### src/rtl/change_dispenser_if.sv
// Change-request handshake between a requester and the dispenser.
interface change_dispenser_if;
  logic       req_valid;
  logic [7:0] req_amount;
  logic       req_ready;

  modport master (output req_valid, req_amount, input req_ready);
  modport slave  (input req_valid, req_amount, output req_ready);
endinterface

### src/rtl/change_dispenser.sv
// Greedy coin dispenser: pays out a requested amount one coin at a time,
// largest available denomination first, with timed eject pulses.
module change_dispenser #(
  parameter int PULSE_CYC = 4,
  parameter int GAP_CYC   = 4,
  parameter int INV_INIT  = 8
) (
  input  logic                clk,
  input  logic                rst,
  change_dispenser_if.slave   req,
  input  logic                abort,
  input  logic                refill,
  output logic [4:0]          coin_pulse,
  output logic                busy,
  output logic                done,
  output logic                short,
  output logic [7:0]          remaining,
  output logic [4:0]          coin_empty
);

  localparam int NUM_DEN = 5;
  localparam logic [NUM_DEN-1:0][7:0] DENOM = {8'd50, 8'd20, 8'd10, 8'd5, 8'd1};
  localparam logic [7:0] PCYC = 8'(PULSE_CYC - 1);
  localparam logic [7:0] GCYC = 8'(GAP_CYC - 1);
  localparam logic [7:0] INV8 = 8'(INV_INIT);

  typedef enum logic [2:0] {IDLE, SELECT, PULSE, GAP, FINISH} state_t;

  state_t                    state;
  logic [NUM_DEN-1:0][7:0]   inv;
  logic [7:0]                cnt;
  logic [NUM_DEN-1:0]        cand, pick;
  logic [7:0]                sel_amt;
  logic                      hs;

  assign req.req_ready = (state == IDLE);
  assign hs            = req.req_valid && (state == IDLE);

  for (genvar i = 0; i < NUM_DEN; i++) begin : g_den
    assign cand[i]       = (DENOM[i] <= remaining) && (inv[i] != 8'd0);
    assign coin_empty[i] = (inv[i] == 8'd0);
  end

  // Highest-value eligible denomination wins.
  always_comb begin
    pick    = '0;
    sel_amt = '0;
    for (int k = NUM_DEN-1; k >= 0; k--)
      if (cand[k] && pick == '0) begin
        pick[k] = 1'b1;
        sel_amt = DENOM[k];
      end
  end

  always_ff @(posedge clk or negedge rst) begin
    if (!rst) begin
      state      <= IDLE;
      inv        <= {NUM_DEN{INV8}};
      cnt        <= '0;
      remaining  <= '0;
      coin_pulse <= '0;
      done       <= 1'b0;
      short      <= 1'b0;
      busy       <= 1'b0;
    end else begin
      done  <= 1'b0;
      short <= 1'b0;
      case (state)
        IDLE: begin
          if (refill) inv <= {NUM_DEN{INV8}};
          if (hs) begin
            remaining <= req.req_amount;
            busy      <= 1'b1;
            if (req.req_amount == 8'd0) begin
              state <= FINISH;
              done  <= 1'b1;
            end else begin
              state <= SELECT;
            end
          end
        end
        SELECT: begin
          if (abort || pick == '0) begin
            state <= FINISH;
            done  <= 1'b1;
            short <= (remaining != 8'd0);
          end else begin
            for (int k = 0; k < NUM_DEN; k++)
              if (pick[k]) inv[k] <= inv[k] - 8'd1;
            remaining  <= remaining - sel_amt;
            coin_pulse <= pick;
            cnt        <= PCYC;
            state      <= PULSE;
          end
        end
        PULSE: begin
          if (abort) begin
            coin_pulse <= '0;
            state      <= FINISH;
            done       <= 1'b1;
            short      <= (remaining != 8'd0);
          end else if (cnt == 8'd0) begin
            coin_pulse <= '0;
            cnt        <= GCYC;
            state      <= GAP;
          end else begin
            cnt <= cnt - 8'd1;
          end
        end
        GAP: begin
          if (abort || (cnt == 8'd0 && remaining == 8'd0)) begin
            state <= FINISH;
            done  <= 1'b1;
            short <= (remaining != 8'd0);
          end else if (cnt == 8'd0) begin
            state <= SELECT;
          end else begin
            cnt <= cnt - 8'd1;
          end
        end
        FINISH: begin
          state <= IDLE;
          busy  <= 1'b0;
        end
        default: begin
          state <= IDLE;
          busy  <= 1'b0;
        end
      endcase
    end
  end

endmodule
### src/flat_wrapper.sv
// flat-port wrapper written by rule: the top's interface ports become plain ports
module change_dispenser_flat 
#(
  parameter int PULSE_CYC = 4,
  parameter int GAP_CYC   = 4,
  parameter int INV_INIT  = 8
)
  (clk, rst, abort, refill, coin_pulse, busy, done, short, remaining, coin_empty, req_req_valid, req_req_amount, req_req_ready);
  change_dispenser_if req_i ();
  input  logic clk;
  input  logic rst;
  input  logic abort;
  input  logic refill;
  output logic [4:0] coin_pulse;
  output logic busy;
  output logic done;
  output logic short;
  output logic [7:0] remaining;
  output logic [4:0] coin_empty;
  input wire logic [$bits(req_i.req_valid)-1:0] req_req_valid;
  input wire logic [$bits(req_i.req_amount)-1:0] req_req_amount;
  output wire logic [$bits(req_i.req_ready)-1:0] req_req_ready;
  assign req_i.req_valid = req_req_valid;
  assign req_i.req_amount = req_req_amount;
  assign req_req_ready = req_i.req_ready;
  change_dispenser #(.PULSE_CYC(PULSE_CYC), .GAP_CYC(GAP_CYC), .INV_INIT(INV_INIT)) u_core (.clk(clk), .rst(rst), .req(req_i), .abort(abort), .refill(refill), .coin_pulse(coin_pulse), .busy(busy), .done(done), .short(short), .remaining(remaining), .coin_empty(coin_empty));
endmodule
### config.mk
export PLATFORM = asap7
export DESIGN_NAME = change_dispenser_flat
export DESIGN_NICKNAME = d
export VERILOG_FILES = /design/src/rtl/change_dispenser_if.sv /design/src/rtl/change_dispenser.sv /design/src/flat_wrapper.sv
export SDC_FILE = /design/constraint.sdc
export NUM_CORES = 1
export LEC_CHECK = 0
export BUFFER_PORTS_ARGS = -buffer_cell BUFx2_ASAP7_75t_R
export CELL_PAD_IN_SITES_DETAIL_PLACEMENT = 0
export CELL_PAD_IN_SITES_GLOBAL_PLACEMENT = 1
export CORE_ASPECT_RATIO = 0.6
export CORE_MARGIN = 1.5
export CORE_UTILIZATION = 30
export CORNER = BC
export CTS_BUF_LIST = BUFx4_ASAP7_75t_R
export DETAILED_ROUTE_END_ITERATION = 16
export PLACE_DENSITY_LB_ADDON = 0.15
export SYNTH_ARGS = -nofsm -noshare
export SYNTH_HDL_FRONTEND = slang
export SYNTH_SLANG_ARGS = --single-unit
### constraint.sdc
# times in ps, capacitances in fF
create_clock -name clk -period 460 [get_ports clk]
set_input_delay 92 -clock clk [delete_from_list [all_inputs] [get_ports clk]]
set_output_delay 92 -clock clk [all_outputs]
set_load 10 [all_outputs]
== Yosys cells after proc, flatten, opt, wreduce, memory -nomap -nowiden ==
Cells that the tools add are included.
Word-level totals
  register bits after elaboration: 67
  word-level logic and storage cells: 139
  output and inout port bits: 22
  input port bits: 13
Operators by class
  bitwise gates (word level): 2
  reduce and logical (&&, ||, !) cells: 46
  mux-type cells: 51
  equality and inequality tests: 16
  add/sub/neg operators: 7
  magnitude comparators: 5
Operators with widths (number)
  $mux 8: 16
  $mux 40: 2
  $pmux 40 s2: 1
  $logic_not 8->1: 8
  $reduce_bool 8->1: 6
  $sub 8x1->8 const B: 6
  $pmux 8 s3: 1
  $mux 3: 7
  $reduce_and 4->1: 5
  $pmux 8 s2: 1
  $mux 5: 3
  $mux 1: 14
  $ne 2x1->1 const B: 6
  $pmux 3 s4: 1
  $logic_and 1x1->1: 11
  $ne 2x2->1 const B: 5
  $pmux 5 s2: 1
  $reduce_and 3->1: 3
  $le 1x8->1 const A: 1
  $le 3x8->1 const A: 1
  $le 4x8->1 const A: 1
  $le 5x8->1 const A: 1
  $le 6x8->1 const A: 1
  $sub 8x8->8: 1
  19 further kinds: 24

== Depth between registers and ports, before layout ==
Gate-level depths: netlist of the first run.
  depth in word-level cells: 19
  mapped depth: 12

== Worst setup path before layout of the first run ==
No wires, ideal clock.
  kind: reg2reg
  start: register u_core.inv[32] (netlist bit)
  end: register u_core.remaining[6]
  slack: 129.2 ps
  data required time: 444.3 ps
  arrival: 315.1 ps
  stages on the path, launching flop included: 10
  path through: DFFASRHQNx1 AND4x2 AND5x2 OAI22x1 OR4x1 OA211x2 OR4x1 OA211x2 AO22x2 AOI22x1
On the way
  word-level cells in the longest chain between the ends: 19
  elaborated cells on any way between the ends: 27
RTL lines
  start, declared: RTL line change_dispenser.sv:30  | logic [NUM_DEN-1:0][7:0] inv;
  start signal, assigned: RTL line change_dispenser.sv:58  | inv <= {NUM_DEN{INV8}};
  start signal, assigned: RTL line change_dispenser.sv:70  | if (refill) inv <= {NUM_DEN{INV8}};
  start signal, assigned by index: RTL line change_dispenser.sv:89  | if (pick[k]) inv[k] <= inv[k] - 8'd1;
  $reduce_bool 8->1 (*): RTL line change_dispenser.sv:40  | assign cand[i] = (DENOM[i] <= remaining) && (inv[i] != 8'd0);
  $logic_and 1x1->1 (*): RTL line change_dispenser.sv:40
  branches (longest 17 deep; another with $logic_not 4->1)
  end signal, assigned: RTL line change_dispenser.sv:72  | remaining <= req.req_amount;
  end signal, assigned: RTL line change_dispenser.sv:90  | remaining <= remaining - sel_amt;
  end, declared: RTL line change_dispenser.sv:17  | output logic [7:0] remaining,
Mark *: on every way between the ends. The select of a mux whose other input is x is not followed.
A chain may end at the register's enable or synchronous reset.

== Worst setup path in the final report of the first run ==
  start: register u_core.remaining[2]
  end: register u_core.remaining[4]
On the way
  word-level cells in the longest chain between the ends: 19
  elaborated cells on any way between the ends: 35
RTL lines
  branches (longest 19 deep; another with $le 6x8->1)
Several ways; the timed one is not identified. The select of a mux whose other input is x is not followed.

==> flow_summary.toml, run 1 <==
[clock_network]
tritoncts = "built"
clkSlewWorstSetupHoldPaths_ps = 19
cts_setup_buffers = 0
cts_buffers = 9
root_buf_cell = "BUFx4"
clock_path_buffers = 2
cts_repair_resize_count = 0
cts.hold.buffers_added = 0
htreeDepth = 3
clkLatencyLatePin_ps = 49
cts.sink_count = 67

[floorplanning]
fp-row-count = 40
dieArea_um2 = 303
die_y_um = 14.1
core_area_um2 = 199
io-pin-count = 35
fp.dieW_um = 21.5
starting_density_of_the_core_pct = 30.9

[layout]
nets = 547
flow.area_growth_from_synthesis_pct = 12.5
stdcell_count = 618
layout-drive-gt1-share_pct = 28.1
final_area_um2 = 69.3
finish.utilization_pct = 34.7
antenna_cells = 0

[setup_path]
crit_fanout = 13
endpoint_kind = "flop"
worstSetupStartpointType = "flop"
cp.arrival_ps = 394
max_stage_delay_ps = 78
critical-path-slowest-cell = "DFFASRHQNx1"
worstRegToRegCells = 11
setup_cp_type = "reg2reg"
worst-endpoint-required_ps = 500
ordered_list_of_cells_on_the_worst_path = "AND3x1 > OA211x2 > OA221x2 > OA211x2 > INVx1 > FAx1 > MAJx2 > AND3x1 > OR5x1 > AOI21x1 > AOI211x1"

[global_route]
grt_pass1_vias = 4015
global_route.overflow_total = 0
track_usage_pct = 5.82
global_route_wire_length_before_repair_um = 2200
grt_max_degree = 49

[synthesis]
synth_area_leader_cell = "DFFASRHQNx1"
synthArstFlopShare_pct = 100
netlist_top_cells_count = "67 x DFFASRHQNx1, 49 x AO21x1, 39 x INVx1"
synth.top_cell.area_share_pct = 41.3
netlist-cell-type-count = 46
syn-cell-area_um2 = 61.5
ys_seq_elements = 67
synth.yosys.seq_area_share_pct = 41.3
ys_dominant_reg_cell = "DFFASRHQNx1"
ys.warnings.count = 1
synth.most_common_cell = "DFFASRHQNx1"
synthesis.area_per_instance_um2 = 0.141
post_synth_main_area_contributors = "DFFASRHQNx1 41%, AO21x1 7.0%, OA21x2 6.0%"
syn_inst = 437

[route]
routed_wirelength_um = 1430
routed_wire_length_per_instance_um = 2.31
drc = 0
post_drt_via_cell_ratio = 7.34
wl_m2_um = 698
initial_drt_pass_iterations = 4
num_vias = 4539
detailroute.wirelength.m4_um = 97
drt_first_iter_violations = 98
final_antenna_net_count = 0
wl_m3_um = 595

[run_status]
status = "finished clean"

[power]
leakagePower_uw = 0.0343
p_total_uw = 1370
power_per_cell_area_mw_per_mm2 = 19800
max-vdd-ir-drop_v = 0.00426

[sta]
timing.max_slew.rel_slack_pct = 42.5
fmax_mhz = 2830
layout_min_cycle_time_ps = 354
timing.final.setup_violations = 0
tns_ps = 0
final_hold_viol_count = 0
slew_violations = 0
min_period_over_period_pct = 76.9
tightest_slew_ps = 184
rsz0062_at_grt = "no"
timing.clock.skew_ps = 3.66

[placement]
dpl-instance-area_um2 = 67.8
hpwl_um = 1040
dp.cells = 602
place_congestion = 0.578
io_buffers = 34

[min_path]
worstHoldPathCells = 1
holdCritPathClass = "reg2reg"

[flow_run]
cap_viol_max_count = 0
## logic make-up (layout without fill, tap and decap cells)
| family | count (synthesis) | in the layout | share of synthesized area (%) |
|---|---|---|---|
| compound gates | 154 | 154 | 27.6 |
| xor+xnor | 8 | 8 | 2.08 |
| fa+ha+maj | 3 | 3 | 0.758 |
| buf+inv | 58 | 93 | 5.73 |
| flops | 67 | 67 | 41.3 |
| other cells | 1 | 67 | 0.0711 |
| simple gates | 146 | 146 | 22.5 |
## critical path: cells and delay by family (launching register included)
kind / cells / cell delay (ps)
compound gates: 5 / 119
fa+ha+maj: 2 / 56
buf+inv: 1 / 11
flops: 1 / 78
simple gates: 3 / 76
## cells in the final DEF, fill, tap and decap left out, types with 2 or more instances in the layout
cell type,count
OA221x2,2
TIEHIx1,67
DFFASRHQNx1,67
OR3x1,11
AND2x2,23
NAND2x1,33
INVx1,39
AND3x1,32
XNOR2x2,7
OA211x2,9
OR2x2,3
OA21x2,36
OR2x4,2
AOI211x1,2
AOI21x1,16
AOI22x1,2
AND4x1,3
NOR2x1,20
BUFx4,9
AO32x1,5
OR4x1,4
INVx3,4
AO22x1,2
OAI21x1,16
MAJx2,2
AO21x1,49
BUFx2,34
OAI22x1,9
INVx2,2
AND5x2,2
BUFx3,2
AND4x2,4
OR5x1,3
AND5x1,3
## per-layer routing
layer / track usage [%] / share of wire (%)
M2: 15.7 / 49
M3: 9.49 / 42
M4: 2.08 / 6.8
M5: 1.46 / 2.6
M6: 0 / 0
M7: 0 / 0
## layout make-up
| type | count | area (µm²) |
|---|---|---|
| Tie cell | 67 | 2.93 |
| Sequential cell | 67 | 25.4 |
| Timing Repair Buffer | 37 | 2.80 |
| Inverter | 40 | 1.76 |
| Clock inverter | 7 | 0.539 |
| Fill cell | 1028 | 130 |
| Multi-Input combinational cell | 311 | 32.6 |
| Clock buffer | 9 | 0.919 |
| Tap cell | 80 | 2.33 |
## flip-flops by register name (all words and copies together), names as in the netlist
| signal | flops |
|---|---|
| u_core.state | 3 |
| u_core.remaining | 8 |
| u_core.done | 1 |
| u_core.short | 1 |
| u_core.cnt | 8 |
| u_core.inv | 40 |
| u_core.coin_pulse | 5 |
| u_core.busy | 1 |
## worst paths after layout
| kind | slack (ps) | end | from |
|---|---|---|---|
| setup reg to reg | 106 | u_core.remaining[4] | u_core.remaining[2] |
| min in group asynchronous | 77 | u_core.inv[8] | rst |
| hold reg to reg | 37 | u_core.inv[15] | u_core.inv[15] |
| setup / recovery | 106 | u_core.remaining[4] | u_core.remaining[2] |
| hold / removal | 37 | u_core.inv[15] | u_core.inv[15] |
| max in group asynchronous | 301 | u_core.state[1] | rst |
## stage by stage
step	hold slack [ps]	setup slack, ps
CTS	37.6	113
finish	37.4	106
global placement	37.0	121
detailed placement	37.0	117
floorplan	35.2	129
global route	38.7	103
## power breakdown
part,internal (µW),switching [µW]
Sequential,270,95.7
Combinational,364,501
Clock,54.9,89.4
Total,689,686
No activity file was read; power rests on OpenSTA's default activity.
==> run 2: changes to the inputs <==
==> constraint.sdc (replaced) <==
# times in ps, capacitances in fF
create_clock -name clk -period 340 [get_ports clk]
set_input_delay 68 -clock clk [delete_from_list [all_inputs] [get_ports clk]]
set_output_delay 68 -clock clk [all_outputs]
set_load 10 [all_outputs]
==> run 2 against run 1 <==
- via count rose by 2.8%
- non-clock buffer count grew 16
- sequential power rose by 25%
- hold slack worse by 2.3 ps
- global-route usage rose by 0.33 points
- register-to-register slack worse by 90 ps
- largest cell class unchanged
- clock skew is 0.51 ps lower
- highest routed layer unchanged
- clock power rose by 28%
- worst setup slack lost 90 ps
- largest power group unchanged
==> flow_summary.toml, run 2 (synthesized netlist as in run 1, its figures left out) <==
[run_status]
status = "finished clean"

[setup_path]
setup_cp_type = "reg2reg"
worstSetupStartpointType = "flop"
cp.arrival_ps = 365
crit_fanout = 7
endpoint_kind = "flop"
worst-endpoint-required_ps = 381

[route]
post_drt_via_cell_ratio = 7.36
wl_m2_um = 716
drt_first_iter_violations = 109
final_antenna_net_count = 0
routed_wirelength_um = 1490
num_vias = 4665
drc = 0
detailroute.wirelength.m4_um = 125
wl_m3_um = 615
initial_drt_pass_iterations = 4
routed_wire_length_per_instance_um = 2.34
top_routing_layer_used = "M5"

[sta]
timing.clock.skew_ps = 3.16
tns_ps = 0
layout_min_cycle_time_ps = 324
rsz0062_at_grt = "no"
fmax_mhz = 3090
timing.final.setup_violations = 0
tightest_slew_ps = 129
slew_violations = 0
final_hold_viol_count = 0
timing.max_slew.rel_slack_pct = 59.6
min_period_over_period_pct = 95.2

[clock_network]
cts_setup_buffers = 0
htreeDepth = 3
cts.hold.buffers_added = 0
clkLatencyLatePin_ps = 49
cts_repair_resize_count = 0
tritoncts = "built"
clock_path_buffers = 2
cts_buffers = 9
clkSlewWorstSetupHoldPaths_ps = 18
root_buf_cell = "BUFx4"
cts.sink_count = 67

[layout]
layout_top_registers = "u_core.inv x40, u_core.cnt x8, u_core.remaining x8"
antenna_cells = 0
flow.area_growth_from_synthesis_pct = 14.7
top_reg_by_flops = "u_core.inv"
nets = 563
final_area_um2 = 70.6
largest_register_ffs = 40
layout-drive-gt1-share_pct = 30.1
layout_common_cells = "67 x DFFASRHQNx1, 67 x TIEHIx1, 49 x AO21x1"

[placement]
dpl-instance-area_um2 = 69.3
hpwl_um = 1110
io_buffers = 34
place_congestion = 0.564

[floorplanning]
die_y_um = 14.1
starting_density_of_the_core_pct = 30.9
fp-row-count = 40
core_area_um2 = 199
io-pin-count = 35
fp.dieW_um = 21.5
dieArea_um2 = 303

[global_route]
global_route.overflow_total = 0
global_route_wire_length_before_repair_um = 2300
track_usage_pct = 6.15
grt_pass1_vias = 4090
grt_max_degree = 42

[power]
power_per_cell_area_mw_per_mm2 = 26800
leakagePower_uw = 0.0358
max-vdd-ir-drop_v = 0.00567

[min_path]
holdCritPathClass = "in2reg"

[flow_run]
cap_viol_max_count = 0
## run 2: cell count changes in the layout (fill, tap and decap cells not counted)
| cell | delta |
|---|---|
| INVx4 | -1 |
| INVx5 | -1 |
| INVx2 | +4 |
| BUFx3 | +15 |
| BUFx6f | +1 |
| INVx3 | -2 |
## run 2: path summary, 6_finish.rpt
kind,slack (ps),depth (start not counted),endpoint,from
worst min register to register,38,1,u_core.inv[15],u_core.inv[15]
min in group asynchronous,40,1,u_core.inv[10],rst
worst max register to register,16,12,u_core.remaining[4],u_core.remaining[2]
worst min-delay path,35,3,u_core.remaining[2],req_req_amount[2]
max in group asynchronous,222,2,u_core.remaining[4],rst
worst max-delay path,16,12,u_core.remaining[4],u_core.remaining[2]
## run 2: metal layers
layer / up-vias / track usage [%]
M7: - / 0
M6: 0 / 0
M5: 0 / 1.16
M4: 34 / 2.67
M3: 213 / 10.1
M2: 2716 / 16.4
M1: 1702 / -
## run 2: stage by stage
| step | std cells | setup WS [ps] | total power [µW] | util (%) | hold WS, ps |
|---|---|---|---|---|---|
| 5_1_grt | 634 | 6.86 | 1970 | 35.4 | 31.0 |
| 4_1_cts | 634 | 19.0 | 1900 | 35.4 | 32.4 |
| 3_3_place_gp | 618 | 25.3 | 1720 | 34.7 | 37.0 |
| 3_5_place_dp | 618 | 23.4 | 1720 | 34.7 | 37.3 |
| 6_report | 634 | 16.3 | 1890 | 35.4 | 35.1 |
| 2_1_floorplan | 503 | 9.16 | 1560 | - | 35.2 |
## run 2: critical path, stage by stage, from the launching register on
cell	delay, ps
DFFASRHQNx1	53
BUFx3	24
AND2x2	18
OA21x2	20
OA221x2	29
OA211x2	35
INVx1	11
FAx1	25
MAJx2	32
AND3x1	16
OR5x1	33
AOI21x1	11
AOI211x1	8
## run 2: final cells by class
type                            instances  area, µm²
Fill cell                             994        129
Clock inverter                          7      0.437
Tie cell                               67       2.93
Multi-Input combinational cell        311       32.6
Timing Repair Buffer                   53       4.26
Inverter                               40       1.76
Sequential cell                        67       25.4
Clock buffer                            9      0.919
Tap cell                               80       2.33
## run 2: power by group
group	leakage, µW	switching [µW]	internal [µW]
Clock	0.000946	115	70.6
Sequential	0.00724	92.5	365
Combinational	0.0276	730	520
==> run 3: changes to the inputs <==
--- a/config.mk
+++ b/config.mk
@@ -6,8 +6,6 @@
 export NUM_CORES = 1
 export LEC_CHECK = 0
 export BUFFER_PORTS_ARGS = -buffer_cell BUFx2_ASAP7_75t_R
-export CELL_PAD_IN_SITES_DETAIL_PLACEMENT = 0
-export CELL_PAD_IN_SITES_GLOBAL_PLACEMENT = 1
 export CORE_ASPECT_RATIO = 0.6
 export CORE_MARGIN = 1.5
 export CORE_UTILIZATION = 30
==> constraint.sdc (replaced) <==
# times in ps, capacitances in fF
create_clock -name clk -period 410 [get_ports clk]
set_input_delay 82 -clock clk [delete_from_list [all_inputs] [get_ports clk]]
set_output_delay 82 -clock clk [all_outputs]
set_load 10 [all_outputs]
==> run 3 against run 2 <==
- cell count fell by 2.1%
- combinational power fell by 21%
- non-clock buffer count is 13 lower
- count of clock-buffer cells in the layout is 1 higher
- clock power down 15%
- sequential share of layout area grew 0.62 points
- sequential power shrank 12%
- hold slack better by 1.8 ps
- fmax is 6.6% lower
- register-to-register slack better by 47 ps
- via count fell by 3.0%
- power fell by 18%
==> flow_summary.toml, run 3 (synthesized netlist as in run 1, its figures left out) <==
[run_status]
status = "finished clean"

[floorplanning]
die_y_um = 14.1
fp.dieW_um = 21.5
dieArea_um2 = 303
starting_density_of_the_core_pct = 30.9
io-pin-count = 35
fp-row-count = 40
core_area_um2 = 199

[layout]
top_reg_by_flops = "u_core.inv"
final_area_um2 = 69.4
antenna_cells = 0
nets = 550
flow.area_growth_from_synthesis_pct = 12.8
layout-drive-gt1-share_pct = 28.5
largest_register_ffs = 40
nFillCells = 965
layout_common_cells = "67 x DFFASRHQNx1, 67 x TIEHIx1, 49 x AO21x1"
layout_top_registers = "u_core.inv x40, u_core.cnt x8, u_core.remaining x8"
finish.utilization_pct = 34.8

[placement]
dpl-instance-area_um2 = 68.0
io_buffers = 34
placement.setup.worst_slack_ps = 71.8
place_congestion = 0.584
hpwl_um = 1030

[route]
routed_wirelength_um = 1410
wl_m3_um = 579
wl_m2_um = 685
detailroute.wirelength.m4_um = 113
drt_first_iter_violations = 89
final_antenna_net_count = 0
initial_drt_pass_iterations = 3
num_vias = 4524
routed_wire_length_per_instance_um = 2.27
post_drt_via_cell_ratio = 7.29
drc = 0

[clock_network]
cts.hold.buffers_added = 0
clock_path_buffers = 2
cts_buffers = 9
root_buf_cell = "BUFx4"
htreeDepth = 3
tritoncts = "built"
cts.sink_count = 67
clkLatencyLatePin_ps = 48
cts_repair_resize_count = 0
clkSlewWorstSetupHoldPaths_ps = 18
cts_setup_buffers = 0

[sta]
timing.clock.skew_ps = 3.38
fmax_mhz = 2890
min_period_over_period_pct = 84.5
timing.max_slew.rel_slack_pct = 50.5
tns_ps = 0
slew_violations = 0
finalWorstSetupSlack_ps = 63.6
final_hold_viol_count = 0
timing.final.setup_violations = 0
tightest_slew_ps = 158
layout_min_cycle_time_ps = 346
rsz0062_at_grt = "no"

[setup_path]
worst-endpoint-required_ps = 443
ordered_list_of_cells_on_the_worst_path = "AND3x1 > OA211x2 > OA221x2 > OA211x2 > INVx1 > FAx1 > OR4x1 > OA211x2 > AO22x2 > AOI22x1"
timing.critical_path.mode_cell = "OA211x2"
max_stage_delay_ps = 76
endpoint_kind = "flop"
setup_cp_type = "reg2reg"
critical-path-slowest-cell = "DFFASRHQNx1"
worstRegToRegCells = 10
launch_point_of_the_worst_reg_to_reg_path = "u_core.remaining[2]"
crit_fanout = 13
regToRegSetupSlack_ps = 64
worstSetupStartpointType = "flop"
crit-reg2reg-capture = "u_core.remaining[6]"
cp.arrival_ps = 379

[min_path]
hold_path.startpoint = "u_core.inv[23]"
worstHoldPathCells = 1
hold_end = "u_core.inv[23]"
holdCritPathClass = "reg2reg"

[global_route]
grt_pass1_vias = 3944
grt_max_degree = 42
global_route_wire_length_before_repair_um = 2170
track_usage_pct = 5.71
global_route.overflow_total = 0

[power]
power_per_cell_area_mw_per_mm2 = 22200
max-vdd-ir-drop_v = 0.00460
leakagePower_uw = 0.0343
p_total_uw = 1540

[flow_run]
cap_viol_max_count = 0
==> run 3: worst max-delay path: cells and delay by family (launching register included) <==
family / cells / cell delay, ps
simple gates: 2 / 57
flops: 1 / 76
fa+ha+maj: 1 / 23
buf+inv: 1 / 11
compound gates: 6 / 161
==> run 3: area by class of cell <==
cell class	instances	area, µm²	share of cell area (%)
multi-input combinational	311	32.6	46.9
sequential	67	25.4	36.6
timing repair buffer	40	3.00	4.33
tie	67	2.93	4.22
tap	80	2.33	3.36
inverter	40	1.76	2.54
clock buffer	10	1.02	1.47
clock inverter	6	0.394	0.567
==> run 3: stage by stage <==
stage / cells / hold slack, ps
finish: 621 / 36.9
global route: 621 / 38.4
CTS: 621 / 37.4
detailed placement: 605 / 37.2
global placement: 605 / 37.1
floorplan: 503 / 35.2
==> run 3: how the worst max path moves through the flow <==
| stage | startpoint | end | slack (ps) | cells past startpoint |
|---|---|---|---|---|
| finish | u_core.remaining[2] | u_core.remaining[6] | 64 | 10 |
| global route | u_core.remaining[2] | u_core.remaining[4] | 57 | 11 |
| CTS | u_core.remaining[2] | u_core.remaining[4] | 67 | 11 |
| detailed placement | u_core.remaining[2] | u_core.remaining[4] | 72 | 11 |
| global placement | u_core.remaining[2] | u_core.remaining[6] | 75 | 10 |
| floorplan | u_core.inv[32] | u_core.remaining[6] | 79 | 9 |
==> run 3: power breakdown <==
group          internal [µW]  leakage [µW]  switching (µW)
Clock                   63.8       0.00101            93.5
Combinational            412        0.0261             575
Sequential               303       0.00724            97.5
Total                    778        0.0343             766
==> run 3: layer usage <==
layer | track usage [%] | up-vias | share of wire (%)
M4 | 1.98 | 32 | 8.0
M5 | 1.21 | 0 | 2.0
M1 | - | 1676 | -
M3 | 9.18 | 214 | 41
M2 | 15.8 | 2602 | 49
M7 | 0 | - | 0
M6 | 0 | 0 | 0
